## config.mk

```make
export PLATFORM = asap7
export DESIGN_NAME = dma_reg_file_flat
export DESIGN_NICKNAME = d
export VERILOG_FILES = /design/src/rtl/dma_pkg.sv /design/src/rtl/dma_reg_file_if.sv /design/src/rtl/dma_chan_regs.sv /design/src/rtl/dma_reg_file.sv /design/src/flat_wrapper.sv
export SDC_FILE = /design/constraint.sdc
export NUM_CORES = 1
export LEC_CHECK = 0
export ABC_CLOCK_PERIOD_IN_PS = 390
export BUFFER_PORTS_ARGS = -buffer_cell BUFx2_ASAP7_75t_R
export CAP_MARGIN = 0
export CORE_MARGIN = 1
export CORE_UTILIZATION = 40
export CORNER = TC
export CTS_CLUSTER_DIAMETER = 8
export DETAILED_ROUTE_END_ITERATION = 10
export PLACE_DENSITY = 0.63
export SYNTH_ARGS = -nofsm -noshare
export SYNTH_HDL_FRONTEND = slang
export SYNTH_SLANG_ARGS = --single-unit
```

## constraint.sdc

```tcl
# times in ps, capacitances in fF
create_clock -name i_clk -period 390 [get_ports i_clk]
set_input_delay 58.5 -clock i_clk [delete_from_list [all_inputs] [get_ports i_clk]]
set_output_delay 58.5 -clock i_clk [all_outputs]
set_load 1 [all_outputs]
```

## src/rtl/dma_pkg.sv

```systemverilog
// -----------------------------------------------------------------------------
// dma_pkg
// Shared definitions for the 8237A-style DMA register file.
// Contents:
//   - CPU register offsets on A[3:0] (write and read maps)
//   - MODE_AUTOINIT : autoinit bit position in the 8-bit mode byte
//   - chan_t        : channel number type
//   - modeAutoinit(): extracts the autoinit bit from a stored mode field
// -----------------------------------------------------------------------------
package dma_pkg;

  // Write map offsets above the channel address/word block (0x0-0x7)
  localparam logic [3:0] REG_CMD     = 4'h8;
  localparam logic [3:0] REG_REQ     = 4'h9;
  localparam logic [3:0] REG_SGLMASK = 4'hA;
  localparam logic [3:0] REG_MODE    = 4'hB;
  localparam logic [3:0] REG_CLRFF   = 4'hC;
  localparam logic [3:0] REG_MCLR    = 4'hD;
  localparam logic [3:0] REG_CLRMASK = 4'hE;
  localparam logic [3:0] REG_ALLMASK = 4'hF;

  // Read map offsets
  localparam logic [3:0] REG_STATUS  = 4'h8;
  localparam logic [3:0] REG_TEMP    = 4'hD;

  // Autoinit bit in [7:0] mode-byte numbering
  localparam int MODE_AUTOINIT = 4;

  typedef logic [1:0] chan_t;

  // Only mode bits [7:2] are stored, so the stored index is shifted down by 2
  function automatic logic modeAutoinit(input logic [5:0] mode);
    return mode[MODE_AUTOINIT-2];
  endfunction

endpackage

```

## src/rtl/dma_reg_file_if.sv

```systemverilog
// -----------------------------------------------------------------------------
// dma_reg_file_if
// CPU programming bus of the DMA controller.
// Signals:
//   cs_n, ior_n, iow_n : chip select and read/write strobes, active low
//   a                  : register address
//   db_in              : CPU write data
//   db_out, db_oe      : read data and its drive enable
// Modports: master = CPU side, slave = register file.
// -----------------------------------------------------------------------------
interface dma_reg_file_if;
  logic       cs_n;
  logic       ior_n;
  logic       iow_n;
  logic [3:0] a;
  logic [7:0] db_in;
  logic [7:0] db_out;
  logic       db_oe;

  modport master (output cs_n, ior_n, iow_n, a, db_in, input db_out, db_oe);
  modport slave  (input cs_n, ior_n, iow_n, a, db_in, output db_out, db_oe);
endinterface

```

## src/rtl/dma_chan_regs.sv

```systemverilog
// -----------------------------------------------------------------------------
// dma_chan_regs
// One channel's base/current address and word registers.
// Ports:
//   i_clk, i_rst_n           : clock, async active-low reset
//   i_clr                    : master clear (synchronous)
//   i_cpuWe, i_cpuWord       : CPU byte write strobe, selects word (1) or address (0)
//   i_cpuHi, i_cpuData       : byte select from the pointer flip-flop, write byte
//   i_updEn, i_updAddr/Word  : transfer FSM update of the current registers
//   i_reload                 : autoinit reload of current from base
//   o_curAddr/Word, o_baseAddr/Word : register contents
// -----------------------------------------------------------------------------
module dma_chan_regs #(
  parameter int AW = 16
) (
  input  logic          i_clk,
  input  logic          i_rst_n,
  input  logic          i_clr,
  input  logic          i_cpuWe,
  input  logic          i_cpuWord,
  input  logic          i_cpuHi,
  input  logic [7:0]    i_cpuData,
  input  logic          i_updEn,
  input  logic [AW-1:0] i_updAddr,
  input  logic [AW-1:0] i_updWord,
  input  logic          i_reload,
  output logic [AW-1:0] o_curAddr,
  output logic [AW-1:0] o_curWord,
  output logic [AW-1:0] o_baseAddr,
  output logic [AW-1:0] o_baseWord
);

  logic [AW-1:0] r_curAddr, r_curWord, r_baseAddr, r_baseWord;
  logic [AW-1:0] w_curAddrWr, w_curWordWr, w_baseAddrWr, w_baseWordWr;

  // Merge the CPU byte into each register, keeping the other byte intact
  always_comb begin
    w_curAddrWr  = r_curAddr;
    w_curWordWr  = r_curWord;
    w_baseAddrWr = r_baseAddr;
    w_baseWordWr = r_baseWord;
    if (i_cpuHi) begin
      w_curAddrWr[15:8]  = i_cpuData;
      w_curWordWr[15:8]  = i_cpuData;
      w_baseAddrWr[15:8] = i_cpuData;
      w_baseWordWr[15:8] = i_cpuData;
    end else begin
      w_curAddrWr[7:0]   = i_cpuData;
      w_curWordWr[7:0]   = i_cpuData;
      w_baseAddrWr[7:0]  = i_cpuData;
      w_baseWordWr[7:0]  = i_cpuData;
    end
  end

  // Priority per register: master clear, CPU write, autoinit reload, FSM update
  always_ff @(posedge i_clk or negedge i_rst_n) begin
    if (!i_rst_n) begin
      r_curAddr  <= '0;
      r_curWord  <= '0;
      r_baseAddr <= '0;
      r_baseWord <= '0;
    end else if (i_clr) begin
      r_curAddr  <= '0;
      r_curWord  <= '0;
      r_baseAddr <= '0;
      r_baseWord <= '0;
    end else begin
      if (i_cpuWe && !i_cpuWord) begin
        r_baseAddr <= w_baseAddrWr;
        r_curAddr  <= w_curAddrWr;
      end else if (i_reload) begin
        r_curAddr  <= r_baseAddr;
      end else if (i_updEn) begin
        r_curAddr  <= i_updAddr;
      end

      if (i_cpuWe && i_cpuWord) begin
        r_baseWord <= w_baseWordWr;
        r_curWord  <= w_curWordWr;
      end else if (i_reload) begin
        r_curWord  <= r_baseWord;
      end else if (i_updEn) begin
        r_curWord  <= i_updWord;
      end
    end
  end

  assign o_curAddr  = r_curAddr;
  assign o_curWord  = r_curWord;
  assign o_baseAddr = r_baseAddr;
  assign o_baseWord = r_baseWord;

endmodule

```

## src/rtl/dma_reg_file.sv

```systemverilog
// -----------------------------------------------------------------------------
// dma_reg_file
// CPU-side programming block of the DMA controller; owns all DMA registers.
// Ports:
//   i_clk, i_rst_n          : clock, async active-low reset
//   cpu                     : CPU bus (dma_reg_file_if.slave)
//   i_dreq                  : synchronised channel requests (status [7:4])
//   i_updEn/Ch/Addr/Word    : transfer FSM current-register update
//   i_tcPulse               : terminal count on i_updCh
//   i_tempIn, i_tempLd      : temporary register load
//   o_curAddr .. o_baseWord : per-channel registers, channel 0 in the LSBs
//   o_mode                  : mode bits [7:2] per channel
//   o_command, o_request, o_mask, o_temp, o_status : global registers
// -----------------------------------------------------------------------------
module dma_reg_file
  import dma_pkg::*;
#(
  parameter int NCH = 4,
  parameter int AW  = 16
) (
  input  logic              i_clk,
  input  logic              i_rst_n,
  dma_reg_file_if.slave     cpu,
  input  logic [3:0]        i_dreq,
  input  logic              i_updEn,
  input  chan_t             i_updCh,
  input  logic [AW-1:0]     i_updAddr,
  input  logic [AW-1:0]     i_updWord,
  input  logic              i_tcPulse,
  input  logic [7:0]        i_tempIn,
  input  logic              i_tempLd,
  output logic [NCH*AW-1:0] o_curAddr,
  output logic [NCH*AW-1:0] o_curWord,
  output logic [NCH*AW-1:0] o_baseAddr,
  output logic [NCH*AW-1:0] o_baseWord,
  output logic [NCH*6-1:0]  o_mode,
  output logic [7:0]        o_command,
  output logic [7:0]        o_request,
  output logic [7:0]        o_mask,
  output logic [7:0]        o_temp,
  output logic [7:0]        o_status
);

  logic          r_wrActive, r_rdActive, r_ff;
  logic [3:0]    r_wrAddr, r_rdAddr;
  logic [7:0]    r_wrData, r_command, r_temp;
  logic [3:0]    r_request, r_mask, r_tc;
  logic [5:0]    r_mode [NCH];

  logic [AW-1:0] w_curAddr [NCH];
  logic [AW-1:0] w_curWord [NCH];
  logic [AW-1:0] w_rdReg;
  logic [7:0]    w_status;
  logic          w_wrCommit, w_rdDone, w_mclr, w_chWr, w_chRd, w_statRd;

  // A strobe commits on its rising edge, and only if CS stayed low up to then
  assign w_wrCommit = r_wrActive && cpu.iow_n;
  assign w_rdDone   = r_rdActive && cpu.ior_n;
  assign w_mclr     = w_wrCommit && (r_wrAddr == REG_MCLR);
  assign w_chWr     = w_wrCommit && !r_wrAddr[3];
  assign w_chRd     = w_rdDone && !r_rdAddr[3];
  assign w_statRd   = w_rdDone && (r_rdAddr == REG_STATUS);
  assign w_status   = {i_dreq, r_tc};

  // Bus capture: address/data tracked every cycle the strobe is active
  always_ff @(posedge i_clk or negedge i_rst_n) begin
    if (!i_rst_n) begin
      r_wrActive <= 1'b0;
      r_rdActive <= 1'b0;
      r_wrAddr   <= '0;
      r_wrData   <= '0;
      r_rdAddr   <= '0;
    end else begin
      r_wrActive <= !cpu.cs_n && !cpu.iow_n;
      r_rdActive <= !cpu.cs_n && !cpu.ior_n;
      if (!cpu.cs_n && !cpu.iow_n) begin
        r_wrAddr <= cpu.a;
        r_wrData <= cpu.db_in;
      end
      if (!cpu.cs_n && !cpu.ior_n) begin
        r_rdAddr <= cpu.a;
      end
    end
  end

  // Global registers; later assignments win, so CPU commits override TC
  // effects and a new TC flag survives a same-cycle status-read clear
  always_ff @(posedge i_clk or negedge i_rst_n) begin
    if (!i_rst_n) begin
      r_ff      <= 1'b0;
      r_command <= '0;
      r_request <= '0;
      r_mask    <= 4'hF;
      r_tc      <= '0;
      r_temp    <= '0;
      for (int i = 0; i < NCH; i++) r_mode[i] <= '0;
    end else if (w_mclr) begin
      r_ff      <= 1'b0;
      r_command <= '0;
      r_request <= '0;
      r_mask    <= 4'hF;
      r_tc      <= '0;
      r_temp    <= '0;
      for (int i = 0; i < NCH; i++) r_mode[i] <= '0;
    end else begin
      if (i_tempLd) r_temp <= i_tempIn;
      if (w_statRd) r_tc <= '0;
      if (i_tcPulse) begin
        r_tc[i_updCh]      <= 1'b1;
        r_request[i_updCh] <= 1'b0;
        if (!modeAutoinit(r_mode[i_updCh])) r_mask[i_updCh] <= 1'b1;
      end
      if (w_wrCommit && (r_wrAddr == REG_CLRFF)) r_ff <= 1'b0;
      else r_ff <= r_ff ^ w_chWr ^ w_chRd;
      if (w_wrCommit) begin
        case (r_wrAddr)
          REG_CMD:     r_command <= r_wrData;
          REG_REQ:     r_request[r_wrData[1:0]] <= r_wrData[2];
          REG_SGLMASK: r_mask[r_wrData[1:0]] <= r_wrData[2];
          REG_MODE:    r_mode[r_wrData[1:0]] <= r_wrData[7:2];
          REG_CLRMASK: r_mask <= '0;
          REG_ALLMASK: r_mask <= r_wrData[3:0];
          default:     ;
        endcase
      end
    end
  end

  for (genvar g = 0; g < NCH; g++) begin : g_chan
    dma_chan_regs #(.AW(AW)) u_chan (
      .i_clk      (i_clk),
      .i_rst_n    (i_rst_n),
      .i_clr      (w_mclr),
      .i_cpuWe    (w_chWr && (r_wrAddr[2:1] == chan_t'(g))),
      .i_cpuWord  (r_wrAddr[0]),
      .i_cpuHi    (r_ff),
      .i_cpuData  (r_wrData),
      .i_updEn    (i_updEn && (i_updCh == chan_t'(g))),
      .i_updAddr  (i_updAddr),
      .i_updWord  (i_updWord),
      .i_reload   (i_tcPulse && (i_updCh == chan_t'(g)) && modeAutoinit(r_mode[g])),
      .o_curAddr  (w_curAddr[g]),
      .o_curWord  (w_curWord[g]),
      .o_baseAddr (o_baseAddr[g*AW +: AW]),
      .o_baseWord (o_baseWord[g*AW +: AW])
    );
    assign o_curAddr[g*AW +: AW] = w_curAddr[g];
    assign o_curWord[g*AW +: AW] = w_curWord[g];
    assign o_mode[g*6 +: 6]      = r_mode[g];
  end

  // Read data is combinational for the duration of the strobe
  always_comb begin
    cpu.db_out = '0;
    cpu.db_oe  = 1'b0;
    w_rdReg    = cpu.a[0] ? w_curWord[cpu.a[2:1]] : w_curAddr[cpu.a[2:1]];
    if (!cpu.cs_n && !cpu.ior_n) begin
      cpu.db_oe = 1'b1;
      if (!cpu.a[3]) cpu.db_out = r_ff ? w_rdReg[15:8] : w_rdReg[7:0];
      else if (cpu.a == REG_STATUS) cpu.db_out = w_status;
      else if (cpu.a == REG_TEMP) cpu.db_out = r_temp;
    end
  end

  assign o_command = r_command;
  assign o_request = {4'b0, r_request};
  assign o_mask    = {4'b0, r_mask};
  assign o_temp    = r_temp;
  assign o_status  = w_status;

endmodule

```

## src/flat_wrapper.sv

```systemverilog
// flat-port wrapper written by rule: the top's interface ports become plain ports
module dma_reg_file_flat import dma_pkg::*;
#(
  parameter int NCH = 4,
  parameter int AW  = 16
)
  (i_clk, i_rst_n, i_dreq, i_updEn, i_updCh, i_updAddr, i_updWord, i_tcPulse, i_tempIn, i_tempLd, o_curAddr, o_curWord, o_baseAddr, o_baseWord, o_mode, o_command, o_request, o_mask, o_temp, o_status, cpu_cs_n, cpu_ior_n, cpu_iow_n, cpu_a, cpu_db_in, cpu_db_out, cpu_db_oe);
  dma_reg_file_if cpu_i ();
  input  logic i_clk;
  input  logic i_rst_n;
  input  logic [3:0] i_dreq;
  input  logic i_updEn;
  input  chan_t i_updCh;
  input  logic [AW-1:0] i_updAddr;
  input  logic [AW-1:0] i_updWord;
  input  logic i_tcPulse;
  input  logic [7:0] i_tempIn;
  input  logic i_tempLd;
  output logic [NCH*AW-1:0] o_curAddr;
  output logic [NCH*AW-1:0] o_curWord;
  output logic [NCH*AW-1:0] o_baseAddr;
  output logic [NCH*AW-1:0] o_baseWord;
  output logic [NCH*6-1:0] o_mode;
  output logic [7:0] o_command;
  output logic [7:0] o_request;
  output logic [7:0] o_mask;
  output logic [7:0] o_temp;
  output logic [7:0] o_status;
  input wire logic [$bits(cpu_i.cs_n)-1:0] cpu_cs_n;
  input wire logic [$bits(cpu_i.ior_n)-1:0] cpu_ior_n;
  input wire logic [$bits(cpu_i.iow_n)-1:0] cpu_iow_n;
  input wire logic [$bits(cpu_i.a)-1:0] cpu_a;
  input wire logic [$bits(cpu_i.db_in)-1:0] cpu_db_in;
  output wire logic [$bits(cpu_i.db_out)-1:0] cpu_db_out;
  output wire logic [$bits(cpu_i.db_oe)-1:0] cpu_db_oe;
  assign cpu_i.cs_n = cpu_cs_n;
  assign cpu_i.ior_n = cpu_ior_n;
  assign cpu_i.iow_n = cpu_iow_n;
  assign cpu_i.a = cpu_a;
  assign cpu_i.db_in = cpu_db_in;
  assign cpu_db_out = cpu_i.db_out;
  assign cpu_db_oe = cpu_i.db_oe;
  dma_reg_file #(.NCH(NCH), .AW(AW)) u_core (.i_clk(i_clk), .i_rst_n(i_rst_n), .cpu(cpu_i), .i_dreq(i_dreq), .i_updEn(i_updEn), .i_updCh(i_updCh), .i_updAddr(i_updAddr), .i_updWord(i_updWord), .i_tcPulse(i_tcPulse), .i_tempIn(i_tempIn), .i_tempLd(i_tempLd), .o_curAddr(o_curAddr), .o_curWord(o_curWord), .o_baseAddr(o_baseAddr), .o_baseWord(o_baseWord), .o_mode(o_mode), .o_command(o_command), .o_request(o_request), .o_mask(o_mask), .o_temp(o_temp), .o_status(o_status));
endmodule
```

==> qor.csv, run 1 <==
metric,value,unit
"Max stage delay cell, worst path",DFFASRHQNx1,
busiest grt layer,M2,
"Power, Total",3.51,mW
Clock Skews,9.55,ps
global routing usage on M3,0.283,
global-route wire length before repair,14600,um
drt total wl,10600,um
Slew Limit Fails,0,
Synth area leader,DFFASRHQNx1,
CP Data Required Time,332,ps
Worst Path Arrival,336,ps
gr usage total,0.148,
Synth top area share,0.439,
vias in the first global route,21200,
Max H-tree Level,1,
CP Max Fanout,2,
Final Setup Violations,4,
Buf/Inv on CP,1,
M2 Track Usage GR,0.355,
area grow syn2layout,20.4,%
Avg Inst Size Synth,0.135,um^2
hold path endpoint,u_core.r_rdAddr[2]$_DFFE_PN0P_,
hold depth,2,
Post-DP Area,324,um^2
peak supply drop,4.37,mV
worst-skew pair later-pin latency,99,ps
worst slew pin tran,197,ps
row cnt,98,
n_diodes,0,
Root Buffer Master,BUFx8,
Peak Freq,2.54,GHz
fin crit share,1.01,
die area,817,um^2
IO Count,395,
DRC viols,0,
FF-to-FF End,u_core.g_chan[0].u_chan.o_baseAddr[7]$_DFFE_PN0P_,
CTS tree,done,
Clock transition at path regs,17,ps
drt pass-1 iters,5,
Final Util,0.485,
LEAKAGE,246,nW
kind of cell adding the most delay to the critical path,compound AO/OA/AOI/OAI gates,
Antenna Nets Post-Route,0,
fin nets,2815,
most used flip-flop cell after synthesis,DFFASRHQNx1,
Reg2Reg Depth,6,
post-route cell area,340,um^2
core area,702,um^2
FF-to-FF setup slack,14,ps
min-delay src,cpu_a[2],
ys async rst share,1.00,
biggest cell delay along the critical path,73,ps
M4 usage,0.0579,
Yosys reg bits,327,
vias per cell,8.58,
final hold vios,0,
PwrDens,10300,nW/um^2
failing checks,negative setup slack,
commonest cells in the netlist,"INVx1 (336), DFFASRHQNx1 (327), OA211x2 (217), NAND2x1 (215), BUFx2 (153)",
Starting DRT DRC Count,1174,
RSZ-0062 raised after global routing,yes,
drt wl/cell,3.50,um
CP startpoint kind,flip-flop,
final setup TNS,-9.86,ps
WL M4,1790,um
sequential-to-total area share from yosys stat,0.439,
Min-Delay Path Class,primary input to flip-flop,
number of distinct library cells after synthesis,41,
Setup crit end kind,output port,
Syn Inst Count,2088,
final RePlAce weighted congestion,0.638,
Initial Util,0.403,
Max Cap Viol,0,
relative slew slack,0.385,
clk sinks,327,
min Tclk post-route,394,ps
Die X,28.6,um
wire length on M3,4840,um
Die Ht,28.6,um
Vias,25900,
Crit Reg-Reg Startpoint,u_core.r_wrAddr[1]$_DFFE_PN0P_,
synth warn,1,
final cell count without fillers,3015,
detailed placer's ending HPWL,8090,um
share of post-route cells with drive strength above 1,0.339,
outcome,finished with violations,
Final WS setup,-4.38,ps
M2 WL,3490,um
crit path cell chain,"NAND2x1, OA211x2, OA21x2, OR4x1, AO32x1, BUFx3",
# placed instances,2930,
WS Path Type,flip-flop to output port,
pre-CTS setup slack,24.9,ps
most numerous cell in the Yosys netlist,INVx1,
Hold WS,4.10,ps
Bufs on Longest Clock Path,3,
GRT Residual Overflow,0,
largest net degree at the start of global routing,81,
largest cells by area after synthesis,"DFFASRHQNx1 (44%), OA211x2 (9.0%), NAND2x1 (6.7%), AO221x1 (5.9%), AO32x1 (5.4%)",
port bufs,386,
post-synthesis cell area,283,um^2
TritonCTS Buffers,27,
## cells in the final DEF, fill, tap and decap left out, types with 8 or more instances in the layout
master	instances
AO221x1	114
OR4x1	16
INVx1	335
AND2x2	110
OR2x2	9
TIELOx1	8
AO22x1	14
BUFx2	411
DFFASRHQNx1	327
OAI21x1	15
BUFx16f	24
OR3x1	82
NAND2x1	215
OA21x2	45
TIEHIx1	327
NOR2x1	94
BUFx6f	11
AND3x1	20
AO21x1	91
AND4x1	21
OA211x2	217
AO32x1	130
BUFx3	66
## area by class of cell
type                    instances  area [um^2]
fillers                      3719          361
multi-input cells            1233          129
flip-flops and latches        327          124
repair buffers                488         37.6
inverters                     337         14.8
tie cells                     335         14.7
clock buffers                  33         9.05
well taps                     246         7.17
clock inverters                16         4.07
## cells by family (layout without fill, tap and decap cells)
kind of cell              after synthesis  after routing  synth area share
AOI/OAI and AO/OA                     646            646             0.268
xor gates and xnor gates                1              1          0.000567
buffers and inverters                 526            874             0.105
DFF                                   327            327             0.439
other                                   2            335          0.000309
and+or+nand+nor                       586            586             0.187
## where the power goes
group / switching (mW) / internal (mW) / total (mW)
Combinational: 0.703 / 0.560 / 1.26
Sequential: 0.147 / 1.10 / 1.25
Clock: 0.467 / 0.528 / 0.996
## registers in the layout, indices dropped and copies added (netlist names), 8 cells and up
signal,cells
u_core.g_chan.u_chan.o_baseAddr,64
u_core.g_chan.u_chan.o_baseWord,64
u_core.g_chan.u_chan.o_curAddr,64
u_core.g_chan.u_chan.o_curWord,64
u_core.o_command,8
u_core.o_mode,24
u_core.o_temp,8
u_core.r_wrData,8
## metal layers
metal	vias to the layer above	share of wire
M1	8325	-
M2	14100	0.33
M3	2998	0.46
M4	414	0.17
M5	8	0.040
M6	5	0.00076
M7	-	0.00057
## how the worst max path moves through the flow
stage / startpoint / endpoint / slack, ps / cells past startpoint
2_1_floorplan: cpu_a[1] / cpu_db_out[1] / 79 / 6
4_1_cts: u_core.g_chan[2].u_chan.o_curWord[1]$_DFFE_PN0P_ / cpu_db_out[1] / -6 / 6
5_1_grt: u_core.g_chan[3].u_chan.o_curWord[2]$_DFFE_PN0P_ / cpu_db_out[2] / -12 / 6
3_5_place_dp: cpu_a[2] / cpu_db_out[7] / 25 / 7
3_3_place_gp: cpu_a[2] / cpu_db_out[7] / 28 / 7
6_report: u_core.g_chan[3].u_chan.o_curWord[2]$_DFFE_PN0P_ / cpu_db_out[2] / -4 / 6
## worst reg2reg max path: stages, from the launching register on
cell	delay (ps)
DFFASRHQNx1	78
BUFx3	38
INVx2	22
OR5x1	67
BUFx6f	39
BUFx6f	40
OA211x2	79
## what timing repair did
action	CTS	global route
setup endpoints to repair	8	8
pin swaps	10	19
hold buffers	30	0
hold endpoints to repair	56	0
setup buffers	1	5
gates resized for setup	6	2
gates cloned	0	0
Note: power is estimated with default switching activity, not from simulation.
==> inputs of run 2 (changes only) <==
--- a/config.mk
+++ b/config.mk
@@ -6,14 +6,14 @@
 export NUM_CORES = 1
 export LEC_CHECK = 0
 export ABC_CLOCK_PERIOD_IN_PS = 390
-export BUFFER_PORTS_ARGS = -buffer_cell BUFx2_ASAP7_75t_R
+export BUFFER_PORTS_ARGS = -buffer_cell BUFx3_ASAP7_75t_R
 export CAP_MARGIN = 0
 export CORE_MARGIN = 1
-export CORE_UTILIZATION = 40
+export CORE_UTILIZATION = 45
 export CORNER = TC
 export CTS_CLUSTER_DIAMETER = 8
 export DETAILED_ROUTE_END_ITERATION = 10
-export PLACE_DENSITY = 0.63
+export PLACE_DENSITY = 0.69
 export SYNTH_ARGS = -nofsm -noshare
 export SYNTH_HDL_FRONTEND = slang
 export SYNTH_SLANG_ARGS = --single-unit
==> run 2 against run 1 <==
  * Fmax about the same
  * Sequential power about the same
  * The run still ends with negative setup slack unresolved
  * Routed wire length decreased by 2.0%
  * Final area increased by 1.6%
  * Power increased by 3.3%
  * Clock power about the same
  * Worst setup slack about the same
  * Clock skew increased by 3.0 ps
==> qor.csv, run 2 (synthesis gave the netlist of run 1 again) <==
metric,value,unit,change
outcome,finished with violations,,
failing checks,negative setup slack,,
CP Max Fanout,2,,unchanged
die area,732,um^2,-10%
worst slew pin tran,188,ps,-8.55 ps
fin crit share,1.01,,about the same
Slew Limit Fails,0,,unchanged
final cell count without fillers,2966,,-1.6%
Die Ht,27.1,um,-5.3%
Vias,25800,,-0.23%
worst-skew pair later-pin latency,104,ps,+5 ps
most frequent cells in the layout,"BUFx3 (447), INVx1 (335), DFFASRHQNx1 (327), TIEHIx1 (327), OA211x2 (217)",,
IO Count,395,,unchanged
Clock transition at path regs,17,ps,about the same
DRC viols,0,,unchanged
row cnt,92,,-6.1%
Root Buffer Master,BUFx8,,
LEAKAGE,263,nW,+7.2%
CP Data Required Time,332,ps,about the same
PwrDens,10500,nW/um^2,+1.7%
area grow syn2layout,22.4,%,
Clock Skews,12.5,ps,+2.99 ps
Post-DP Area,329,um^2,+1.4%
gr usage total,0.162,,+0.0141
pre-CTS setup slack,29.4,ps,+4.45 ps
drt pass-1 iters,5,,unchanged
kind of cell adding the most delay to the critical path,compound AO/OA/AOI/OAI gates,,
Max H-tree Level,1,,unchanged
detailed placer's ending HPWL,7880,um,-2.6%
final hold vios,0,,unchanged
drt total wl,10400,um,-2.0%
Final Setup Violations,3,,-1
TritonCTS Buffers,28,,+3.7%
global-route wire length before repair,14300,um,-2.0%
Starting DRT DRC Count,1011,,-14%
core area,621,um^2,-11%
share of post-route cells with drive strength above 1,0.342,,+0.00309
Bufs on Longest Clock Path,3,,unchanged
relative slew slack,0.412,,+0.0267
Worst Path Arrival,336,ps,about the same
# placed instances,2876,,-1.8%
Min-Delay Path Class,primary input to flip-flop,,
Buf/Inv on CP,1,,unchanged
CP startpoint kind,flip-flop,,
clk sinks,327,,unchanged
largest net degree at the start of global routing,68,,-16%
min Tclk post-route,394,ps,+0.0155 ps
"most common cell after layout, fill and taps aside",BUFx3,,
Setup crit end kind,output port,,
Die X,27.1,um,-5.3%
biggest cell delay along the critical path,71,ps,-3 ps
drt wl/cell,3.49,um,-0.35%
"Max stage delay cell, worst path",DFFASRHQNx1,,
RSZ-0062 raised after global routing,yes,,
Final WS setup,-4.39,ps,-0.0155 ps
peak supply drop,4.55,mV,+4.1%
WS Path Type,flip-flop to output port,,
vias per cell,8.71,,+1.4%
n_diodes,0,,unchanged
GRT Residual Overflow,0,,unchanged
vias in the first global route,21200,,+0.038%
Hold WS,3.58,ps,-0.517 ps
Initial Util,0.455,,+0.0522
post-route cell area,346,um^2,+1.6%
port bufs,386,,unchanged
final RePlAce weighted congestion,0.673,,+5.5%
crit path cell chain,"NAND2x1, OA211x2, OA21x2, OR4x1, AO32x1, BUFx3",,
Peak Freq,2.54,GHz,about the same
Max Cap Viol,0,,unchanged
fin nets,2826,,+0.39%
CTS tree,done,,
Antenna Nets Post-Route,0,,unchanged
## run 2: final timing paths
| check | start | slack [ps] | to | cells after the start |
|---|---|---|---|---|
| worst max-delay path | u_core.g_chan[3].u_chan.o_curWord[2]$_DFFE_PN0P_ | -4 | cpu_db_out[2] | 6 |
| worst min-delay path | i_tempIn[6] | 4 | u_core.o_temp[6]$_DFFE_PN0P_ | 3 |
| worst max register to register | u_core.r_wrAddr[0]$_DFFE_PN0P_ | 19 | u_core.g_chan[3].u_chan.o_curAddr[6]$_DFFE_PN0P_ | 6 |
| worst min register to register | u_core.r_rdAddr[3]$_DFFE_PN0P_ | 62 | u_core.r_rdAddr[3]$_DFFE_PN0P_ | 1 |
| max in group asynchronous | i_rst_n | 281 | u_core.r_wrData[1]$_DFFE_PN0P_ | 5 |
| min in group asynchronous | i_rst_n | 5 | u_core.r_mask[2]$_DFF_PN1_ | 4 |
## run 2: through the flow
step	power [mW]	utilization	setup TNS, ps
detailed placement	2.60	0.530	0
finish	3.63	0.557	-8.23
global placement	2.59	0.530	0
floorplan	2.02	-	0
CTS	3.61	0.556	-11.0
global route	3.71	0.557	-51.6
## run 2: area by class of cell
cell class                      instances  area, um^2
Clock buffer                           28        8.54
Timing Repair Buffer                  498        44.0
Tap cell                              184        5.37
Fill cell                            3329         275
Sequential cell                       327         124
Tie cell                              335        14.7
Multi-Input combinational cell       1233         129
Inverter                              337        14.8
Clock inverter                         24        5.55
## run 2: what timing repair did
item,in CTS,in global routing
hold buffers,33,4
endpoints found under the setup margin,8,8
hold endpoints to repair,89,4
pin swaps,15,13
setup buffers,0,1
## run 2: power by group
group	total, mW	leakage (nW)	internal, mW	switching, mW
clock network	1.02	17.9	0.521	0.495
registers	1.25	52.9	1.10	0.149
logic	1.36	193	0.647	0.712
total	3.63	263	2.27	1.36
## run 2: metal layers
metal  vias to the layer above  wire (um)  GRT usage
M1                        8348          -          -
M2                       13800       3210      0.388
M3                        3206       4690      0.306
M4                         419       2060     0.0690
M5                           6        372     0.0357
M6                           2          4          0
M7                           -         11    0.00153
## run 2: tightest hold or removal path, stage by stage
cell,delay [ps]
BUFx2,15
BUFx3,16
OA211x2,30
==> inputs of run 3 (changes only) <==
--- a/config.mk
+++ b/config.mk
@@ -8,12 +8,14 @@
 export ABC_CLOCK_PERIOD_IN_PS = 390
 export BUFFER_PORTS_ARGS = -buffer_cell BUFx3_ASAP7_75t_R
 export CAP_MARGIN = 0
+export CORE_ASPECT_RATIO = 1.5
 export CORE_MARGIN = 1
 export CORE_UTILIZATION = 45
 export CORNER = TC
 export CTS_CLUSTER_DIAMETER = 8
 export DETAILED_ROUTE_END_ITERATION = 10
 export PLACE_DENSITY = 0.69
+export RECOVER_POWER = 100
 export SYNTH_ARGS = -nofsm -noshare
 export SYNTH_HDL_FRONTEND = slang
 export SYNTH_SLANG_ARGS = --single-unit
==> run 3 against run 2 <==
  * The run ends with max-slew violations unresolved
  * First-iteration DRC count grew 18%
  * Final area down 3.0%
  * Hold slack worse by 1.5 ps
  * Routed wire length decreased by 3.5%
  * Core utilization decreased by 1.8 points
  * Sequential share of layout area up 1.1 points
  * Critical path depth fell by 2
  * Critical endpoint is now u_core.g_chan[0].u_chan.o_baseWord[10]$_DFFE_PN0P_
==> qor.csv, run 3 (synthesis gave the netlist of run 1 again) <==
metric,value,unit,change
fin crit share,0.998,,-0.0136
CP Max Fanout,59,,+57
final setup TNS,0,ps,+8.23 ps
"Power, Total",3.31,mW,-8.7%
Root Buffer Master,BUFx8,,
Max H-tree Level,1,,unchanged
IO Count,395,,unchanged
"most common cell after layout, fill and taps aside",BUFx2,,
die area,734,um^2,+0.28%
"Max stage delay cell, worst path",BUFx2,,
detailed placer's ending HPWL,7740,um,-1.8%
Bufs on Longest Clock Path,3,,unchanged
vias in the first global route,21100,,-0.12%
vias per cell,8.52,,-2.1%
drt total wl,9990,um,-3.5%
fillers,3556,,+6.8%
Final Setup Violations,0,,-3
Final WS setup,0.905,ps,+5.30 ps
Buf/Inv on CP,2,,+1
post-route cell area,336,um^2,-3.0%
share of post-route cells with drive strength above 1,0.333,,-0.00863
Max Cap Viol,0,,unchanged
cell internal pwr,2.06,mW,-9.4%
CP startpoint kind,flip-flop,,
Clock Skews,12.0,ps,-0.542 ps
Slew Limit Fails,83,,+83
peak supply drop,3.70,mV,-19%
Initial Util,0.454,,-0.00126
Final Util,0.539,,-0.0180
DRC viols,0,,unchanged
n_diodes,0,,unchanged
CP Data Required Time,472,ps,+140 ps
row cnt,113,,+23%
core area,623,um^2,+0.28%
Worst Path Arrival,471,ps,+135 ps
GRT Residual Overflow,0,,unchanged
largest net degree at the start of global routing,102,,+50%
final RePlAce weighted congestion,0.660,,-1.9%
LEAKAGE,241,nW,-8.5%
Antenna Nets Post-Route,0,,unchanged
port bufs,386,,unchanged
CTS tree,done,,
Min-Delay Path Class,primary input to flip-flop,,
Starting DRT DRC Count,1192,,+18%
RSZ-0062 raised after global routing,yes,,
Die Ht,32.7,um,+21%
Clock transition at path regs,20,ps,+3 ps
crit path cell chain,"BUFx3, OR5x1, BUFx2, OA211x2",,
worst-skew pair later-pin latency,96,ps,-8 ps
relative slew slack,-0.414,,-0.826
final hold vios,0,,unchanged
fin nets,2801,,-0.88%
pre-CTS setup slack,31.2,ps,+1.88 ps
Clk pwr share,0.242,,-0.038
most frequent cells in the layout,"BUFx2 (364), INVx1 (335), DFFASRHQNx1 (327), TIEHIx1 (327), OA211x2 (217)",,
Peak Freq,2.57,GHz,+1.4%
min Tclk post-route,389,ps,-5.30 ps
drt wl/cell,3.36,um,-3.8%
area grow syn2layout,18.7,%,
Gate power share,0.383,,+0.008
NetSw,1.26,mW,-7.5%
kind of cell adding the most delay to the critical path,buffers and inverters,,
Post-DP Area,330,um^2,+0.27%
worst slew pin tran,452,ps,+264 ps
PwrDens,9870,nW/um^2,-5.9%
WS Path Type,flip-flop to flip-flop,,
Vias,25400,,-1.8%
gr usage total,0.156,,-0.00563
failing checks,max-slew violations,,
biggest cell delay along the critical path,89,ps,+18 ps
sequential power share,0.375,,+0.030
clk sinks,327,,unchanged
switching share of power,0.379,,+0.00502
global-route wire length before repair,13900,um,-2.4%
outcome,finished with violations,,
drt pass-1 iters,5,,unchanged
Setup crit end kind,flip-flop,,
TritonCTS Buffers,20,,-29%
Die X,22.5,um,-17%
-- run 3: changes by cell type in the layout (fill, tap and decap cells not counted), moves of 3 or more --
cell,previous run,this run
INVx5,4,1
BUFx2,36,364
BUFx16f,25,18
BUFx6f,12,6
CKINVDCx6p67,4,0
BUFx3,447,109
-- run 3: layer usage --
layer	wire, um	GRT usage	share of wire	up-vias
M7	0	0	0	-
M6	4	0	0.00040	2
M5	437	0.0420	0.044	6
M4	1620	0.0509	0.16	347
M3	4840	0.317	0.48	2883
M2	3090	0.357	0.31	13800
M1	-	-	-	8290
-- run 3: path summary, 6_finish.rpt --
kind	from	endpoint	slack, ps	cells past startpoint
max in group asynchronous	i_rst_n	u_core.g_chan[3].u_chan.o_curAddr[3]$_DFFE_PN0P_	187	3
hold / removal	cpu_cs_n	u_core.r_rdAddr[3]$_DFFE_PN0P_	2	3
setup reg to reg	u_core.r_wrAddr[2]$_DFFE_PN0P_	u_core.g_chan[0].u_chan.o_baseWord[10]$_DFFE_PN0P_	0.9	4
min in group asynchronous	i_rst_n	u_core.g_chan[2].u_chan.o_baseAddr[8]$_DFFE_PN0P_	36	3
hold reg to reg	u_core.r_rdAddr[3]$_DFFE_PN0P_	u_core.r_rdAddr[3]$_DFFE_PN0P_	63	1
setup / recovery	u_core.r_wrAddr[2]$_DFFE_PN0P_	u_core.g_chan[0].u_chan.o_baseWord[10]$_DFFE_PN0P_	0.9	4
-- run 3: metrics by stage --
| stage | cells | hold WS [ps] |
|---|---|---|
| after detailed placement | 2910 | 64.0 |
| after floorplan | 2421 | 31.8 |
| after global routing | 2975 | 0.0591 |
| after CTS | 2974 | 1.44 |
| after global placement | 2910 | 61.9 |
| final | 2975 | 2.06 |
-- run 3: cell type report --
| class | instances | area [um^2] | area share |
|---|---|---|---|
| clock buffer | 23 | 6.68 | 0.0199 |
| sequential | 327 | 124 | 0.369 |
| tap | 226 | 6.59 | 0.0196 |
| timing repair buffer | 481 | 37.6 | 0.112 |
| inverter | 337 | 14.8 | 0.0441 |
| tie | 335 | 14.7 | 0.0437 |
| clock inverter | 13 | 2.27 | 0.00678 |
| multi-input combinational | 1233 | 129 | 0.385 |
-- run 3: power by group through the flow --
stage	sequential, mW	clock, mW	combinational [mW]
final	1.24	0.802	1.27
after global routing	1.25	0.828	1.32
after CTS	1.24	0.799	1.35
after detailed placement	1.26	0	1.34
after global placement	1.26	0	1.33
after floorplan	1.23	0	0.790
-- run 3: worst register-to-register path, delay by kind of cell (launching register included) --
| kind | cells | stage delay [ps] |
|---|---|---|
| buffers and inverters | 2 | 131 |
| and+or+nand+nor | 1 | 75 |
| DFF | 1 | 79 |
| AOI/OAI and AO/OA | 1 | 95 |
-- run 3: repair_timing --
item,4_1_cts,5_1_grt
hold endpoints to repair,70,0
setup buffers,1,1
endpoints found under the setup margin,7,40
hold buffers,27,0
pin swaps,8,9
